`config.mk`:
```
export PLATFORM = asap7
export DESIGN_NAME = fetch_stage
export DESIGN_NICKNAME = d
export VERILOG_FILES = /design/src/rtl/mips_pkg.sv /design/src/rtl/ifid_reg.sv /design/src/rtl/fetch_stage.sv
export SDC_FILE = /design/constraint.sdc
export NUM_CORES = 1
export LEC_CHECK = 0
export ABC_CLOCK_PERIOD_IN_PS = 650
export BUFFER_PORTS_ARGS = -buffer_cell BUFx2_ASAP7_75t_R
export CORE_MARGIN = 0.5
export CORE_UTILIZATION = 56
export CORNER = WC
export CTS_CLUSTER_DIAMETER = 40
export CTS_CLUSTER_SIZE = 10
export DETAILED_ROUTE_END_ITERATION = 16
export MAX_ROUTING_LAYER = M5
export PLACE_DENSITY_LB_ADDON = 0.15
export SLEW_MARGIN = 20
export SYNTH_ARGS = -nofsm -noshare
export SYNTH_HDL_FRONTEND = slang
export SYNTH_SLANG_ARGS = --single-unit
```
`constraint.sdc`:
```
# times in ps, capacitances in fF
create_clock -name clk -period 650 [get_ports clk]
set_input_delay 97.5 -clock clk [delete_from_list [all_inputs] [get_ports clk]]
set_output_delay 97.5 -clock clk [all_outputs]
set_load 10 [all_outputs]
```
`src/rtl/mips_pkg.sv`:
```
// Shared definitions for the MIPS front end: reset defaults, fetch FSM encoding
// and the IF/ID pipeline slot layout.
package mips_pkg;

    localparam logic [31:0] RESET_PC_DEFAULT  = 32'h0000_0000;
    localparam logic [31:0] NOP_INSTR_DEFAULT = 32'h0000_0000;

    typedef enum logic [0:0] {
        StFetch = 1'b0,
        StHold  = 1'b1
    } fetch_state_e;

    typedef struct packed {
        logic        valid;
        logic [31:0] pc;
        logic [31:0] pc4;
        logic [31:0] instr;
    } ifid_t;

    localparam int unsigned IFID_WIDTH = $bits(ifid_t);

    function automatic logic [31:0] pc_inc(input logic [31:0] pc);
        return pc + 32'd4;
    endfunction

endpackage

```
`src/rtl/ifid_reg.sv`:
```
// Generic pipeline slot register with synchronous reset, load enable and a
// flush that forces only the masked bits to a bubble value.
module ifid_reg #(
    parameter int unsigned      WIDTH       = 97,
    parameter logic [WIDTH-1:0] RESET_VALUE = '0,
    parameter logic [WIDTH-1:0] FLUSH_MASK  = '0,
    parameter logic [WIDTH-1:0] FLUSH_VALUE = '0
) (
    input  logic             clk,
    input  logic             rst,
    input  logic             en,
    input  logic             flush,
    input  logic [WIDTH-1:0] d,
    output logic [WIDTH-1:0] q
);

    logic [WIDTH-1:0] data_q;
    logic [WIDTH-1:0] data_d;

    // Bits outside FLUSH_MASK keep their value on a flush.
    always_comb begin
        data_d = data_q;
        if (flush) begin
            data_d = (data_q & ~FLUSH_MASK) | (FLUSH_VALUE & FLUSH_MASK);
        end else if (en) begin
            data_d = d;
        end
    end

    always_ff @(posedge clk) begin
        if (rst) begin
            data_q <= RESET_VALUE;
        end else begin
            data_q <= data_d;
        end
    end

    assign q = data_q;

endmodule

```
`src/rtl/fetch_stage.sv`:
```
// Instruction fetch stage: PC register, fetch/hold FSM with a one-entry skid
// buffer for responses that arrive while decode is stalled, and the IF/ID slot.
module fetch_stage
    import mips_pkg::*;
#(
    parameter logic [31:0] RESET_PC  = RESET_PC_DEFAULT,
    parameter logic [31:0] NOP_INSTR = NOP_INSTR_DEFAULT
) (
    input  logic        clk,
    input  logic        rst,
    input  logic        stall_i,
    input  logic        redirect_i,
    input  logic [31:0] redirect_pc_i,
    input  logic [31:0] imem_rdata_i,
    input  logic        imem_ready_i,
    output logic        imem_req_o,
    output logic [31:0] imem_addr_o,
    output logic        ifid_valid_o,
    output logic [31:0] ifid_pc_o,
    output logic [31:0] ifid_pc4_o,
    output logic [31:0] ifid_instr_o
);

    localparam ifid_t IFID_RESET = '{valid: 1'b0, pc: 32'h0, pc4: 32'h0, instr: NOP_INSTR};
    localparam ifid_t IFID_FLUSH_MASK = '{valid: 1'b1, pc: 32'h0, pc4: 32'h0, instr: '1};

    fetch_state_e state_q, state_d;
    logic [31:0]  pc_q, pc_d;
    logic [31:0]  skid_q, skid_d;

    logic         ifid_en;
    logic         ifid_flush;
    logic [31:0]  ifid_instr_src;
    ifid_t        ifid_d;
    ifid_t        ifid_q;

    // Word alignment drops the low target bits.
    logic         unused_redirect_lsb;
    assign unused_redirect_lsb = ^redirect_pc_i[1:0];

    always_comb begin
        state_d        = state_q;
        pc_d           = pc_q;
        skid_d         = skid_q;
        ifid_en        = 1'b0;
        ifid_flush     = 1'b0;
        ifid_instr_src = imem_rdata_i;

        if (redirect_i) begin
            pc_d       = {redirect_pc_i[31:2], 2'b00};
            skid_d     = '0;
            ifid_flush = 1'b1;
            state_d    = StFetch;
        end else begin
            unique case (state_q)
                StFetch: begin
                    if (imem_ready_i) begin
                        if (stall_i) begin
                            skid_d  = imem_rdata_i;
                            state_d = StHold;
                        end else begin
                            ifid_en = 1'b1;
                            pc_d    = pc_inc(pc_q);
                        end
                    end else if (!stall_i) begin
                        ifid_flush = 1'b1;
                    end
                end
                StHold: begin
                    if (!stall_i) begin
                        ifid_en        = 1'b1;
                        ifid_instr_src = skid_q;
                        pc_d           = pc_inc(pc_q);
                        state_d        = StFetch;
                    end
                end
                default: state_d = StFetch;
            endcase
        end
    end

    always_ff @(posedge clk) begin
        if (rst) begin
            state_q <= StFetch;
            pc_q    <= RESET_PC;
            skid_q  <= '0;
        end else begin
            state_q <= state_d;
            pc_q    <= pc_d;
            skid_q  <= skid_d;
        end
    end

    assign ifid_d = '{valid: 1'b1, pc: pc_q, pc4: pc_inc(pc_q), instr: ifid_instr_src};

    ifid_reg #(
        .WIDTH       (IFID_WIDTH),
        .RESET_VALUE (IFID_RESET),
        .FLUSH_MASK  (IFID_FLUSH_MASK),
        .FLUSH_VALUE (IFID_RESET)
    ) u_ifid_reg (
        .clk   (clk),
        .rst   (rst),
        .en    (ifid_en),
        .flush (ifid_flush),
        .d     (ifid_d),
        .q     (ifid_q)
    );

    assign imem_req_o   = (state_q == StFetch);
    assign imem_addr_o  = pc_q;
    assign ifid_valid_o = ifid_q.valid;
    assign ifid_pc_o    = ifid_q.pc;
    assign ifid_pc4_o   = ifid_q.pc4;
    assign ifid_instr_o = ifid_q.instr;

endmodule

```
==> summary.md <==
| Metric | Value |
|---|---|
| Status | `complete, no violations` |
| Total CTS buffers | `17` |
| GR Overflow Total | `0` |
| DP Area | `about 120 µm²` |
| CP required | `approximately 750 ps` |
| Endpoint class of the critical path | `flip-flop` |
| Sink Count | `about 160` |
| Relative slew margins | `0.435` |
| Pins over their slew limit | `0` |
| Top cell by count, worst path | `OR5x1` |
| Die H | `15.3 µm` |
| Worst-path clk slew | `~24 ps` |
| Slew @ Worst Pin | `between 150 and 200 ps` |
| CTS tree | `done` |
| Synth top area share | `0.395` |
| Seq cells post-synth | `156` |
| Area Overhead vs Synth | `9.19%` |
| Worst hold slack | `about 6.4 ps` |
| Multi-input logic area | `47.3 µm²` |
| Setup_tns | `0 ps` |
| DRC | `0` |
| TritonRoute pass-1 iters | `4` |
| Worst Hold Depth | `3` |
| Core Region | `between 200 and 250 µm²` |
| Synth area leaders | `DFFHQNx1 (40%), BUFx2 (13%), OA211x2 (9.9%), NAND2x1 (9.1%), INVx1 (6.2%)` |
| Tcrit/Tclk final | `0.808` |
| Unrepaired setup endpoints after global routing | `false` |
| Mean Syn Cell Area | `~0.12 µm²` |
| Pwr per Cell Area | `4360 nW/µm²` |
| Asr flop ratio synth | `0` |
| Crit-path max cell delay | `114 ps` |
| R2R Setup Slk | `125 ps` |
| Static Leak | `1600 nW` |
| Ratio of cells with drive above 1 in the final layout | `0.394` |
| Final setup margin | `approximately 130 ps` |
| Routed WL per cell | `1.97 µm` |
| Final Hold Viols | `0` |
| Final GP Congestion | `about 0.57` |
| Placed cell count | `between 1000 and 1500` |
| Reg2reg start | `imem_addr_o[3]` |
| Critical path's slowest cell | `OR5x1` |
| Min Tclk post-route | `~520 ps` |
| GRT Total Usage | `0.150` |
| Port Buffer Count | `190` |
| Post-synth design cell area | `roughly 120 µm²` |
| Max Fclk | `1910 MHz` |
| Setup Crit Path Kind | `flip-flop to flip-flop` |
| Yosys warning count | `1` |
| Sequential area share after synthesis | `0.395` |
| Pre-CTS setup slack | `around 63 ps` |
| Routed Antenna Nets | `0` |
| Setup violators final | `0` |
| Max Cap Viol | `0` |
| Post-Layout Cell Count | `between 1000 and 1500` |
| Skew final | `between 8 and 9 ps` |
| Post-Syn Instances | `roughly 1000` |
| Row cnt | `52` |
| Largest area contributor in the netlist | `DFFHQNx1` |
| Synth cell types | `33` |
| Vias per cell | `around 7` |
| Total Power | `approximately 0.55 mW` |
| CTS max path bufs | `2` |
| CP cell instances | `OR5x1, OR3x1, OR5x1, AO21x1, OAI21x1` |
| # IOs | `between 150 and 200` |
| Starting density of the core | `0.575` |
| End of the worst hold path | `imem_addr_o[21]` |
| Layout Nets | `~1100` |
| Hold WC Path Type | `input port to flip-flop` |
| Clock root buffer | `BUFx4` |
| Core Util, Final | `0.627` |
| CP Launch Type | `flip-flop` |
| Full die area | `about 240 µm²` |
| Maximum vdd drop | `between 1500 and 2000 µV` |
| Number of global-route vias before repair | `7273` |
| Most common library cells after synthesis | `BUFx2 (198), INVx1 (163), DFFHQNx1 (156), NAND2x1 (119), OA211x2 (98)` |
| Clock latency on the worst-skew pair | `between 100 and 150 ps` |
| Die width | `between 15 and 20 µm` |
| Global-route wire length before repair | `3450 µm` |
| CP arrival | `approximately 620 ps` |
| Worst flop-to-flop path endpoint | `imem_addr_o[27]` |
| Finished layout cell area | `126 µm²` |
| FF+latch area | `roughly 45 µm²` |
| Largest net degree at the start of global routing | `slightly below 60` |
| Hold Startpoint | `redirect_pc_i[21]` |
| # fillers | `approximately 1100` |
| Htree depth | `4` |
| Hpwl dp | `approximately 1500 µm` |
| Most numerous cell in the Yosys netlist | `BUFx2` |
| Iteration-0 DRC count of the detailed router | `222` |
| ANT cells | `0` |
| Post-CTS Setup Inserts | `0` |
| Register-to-Register Path Depth | `5` |
| CP max FO | `10` |
| Total routed wirelength | `~2200 µm` |
| Vias | `slightly above 8000` |
| Most used DFF post-synth | `DFFHQNx1` |
==> cells in the final DEF (no fill, tap or decap), types with 16 or more instances in the layout <==
| cell | synthesis | routed |
|---|---|---|
| OA211x2 | 98 | 98 |
| OA21x2 | 26 | 26 |
| NAND2x1 | 119 | 119 |
| NOR2x1 | 16 | 16 |
| OR4x1 | 17 | 17 |
| BUFx10 | 0 | 18 |
| DFFHQNx1 | 156 | 156 |
| AOI21x1 | 18 | 18 |
| OR3x1 | 17 | 17 |
| AO32x1 | 46 | 46 |
| BUFx2 | 198 | 210 |
| INVx1 | 163 | 161 |
==> critical path: cells and delay by family, from the launching register on <==
kind,cells,cell delay [ps]
DFF,1,112
and+or+nand+nor,3,315
AOI/OAI and AO/OA,2,67
==> layer usage <==
layer / routed length (µm) / GRT usage
M3: 1050 / 0.227
M6: 0 / -
M7: 0 / -
M5: 91 / 0.0375
M2: 853 / 0.263
M4: 230 / 0.0377
==> cell type report <==
type	instances	area share
multi-input cells	450	0.376
flip-flops and latches	156	0.362
repair buffers	219	0.130
inverters	163	0.0570
clock buffers	22	0.0380
well taps	104	0.0241
clock inverters	9	0.00987
tie cells	6	0.00209
==> report_power, final <==
part | switching, mW | internal (mW)
logic | 0.0581 | 0.0303
clock network | 0.0895 | 0.127
registers | 0.00637 | 0.235
total | 0.154 | 0.392
==> cells by family after synthesis <==
kind of cell           Yosys count  synth area share
flip-flops                     156             0.395
AND/OR/NAND/NOR                204             0.160
buffers and inverters          367             0.193
other                            1          0.000380
XOR/XNOR                         4           0.00558
AO/OA/AOI/OAI                  242             0.245
==> worst max-delay path by stage <==
stage                    from                to  depth (start not counted)
2_1_floorplan         state_q  u_ifid_reg.q[62]                          7
5_1_grt        imem_addr_o[3]   imem_addr_o[27]                          5
3_5_place_dp       redirect_i   u_ifid_reg.q[6]                          6
3_3_place_gp       redirect_i   u_ifid_reg.q[6]                          6
4_1_cts        imem_addr_o[3]   imem_addr_o[27]                          5
6_report       imem_addr_o[3]   imem_addr_o[27]                          5
==> timing repair <==
item                                   CTS  global route
hold buffers                             1             9
endpoints found under the hold margin    1             9
resized for setup                        0             0
==> sequential cells by signal, indices dropped and copies added (netlist names) <==
signal        count
u_ifid_reg.q     93
skid_q           32
imem_addr_o      30
state_q           1
Power figures use the tool's default switching activity.
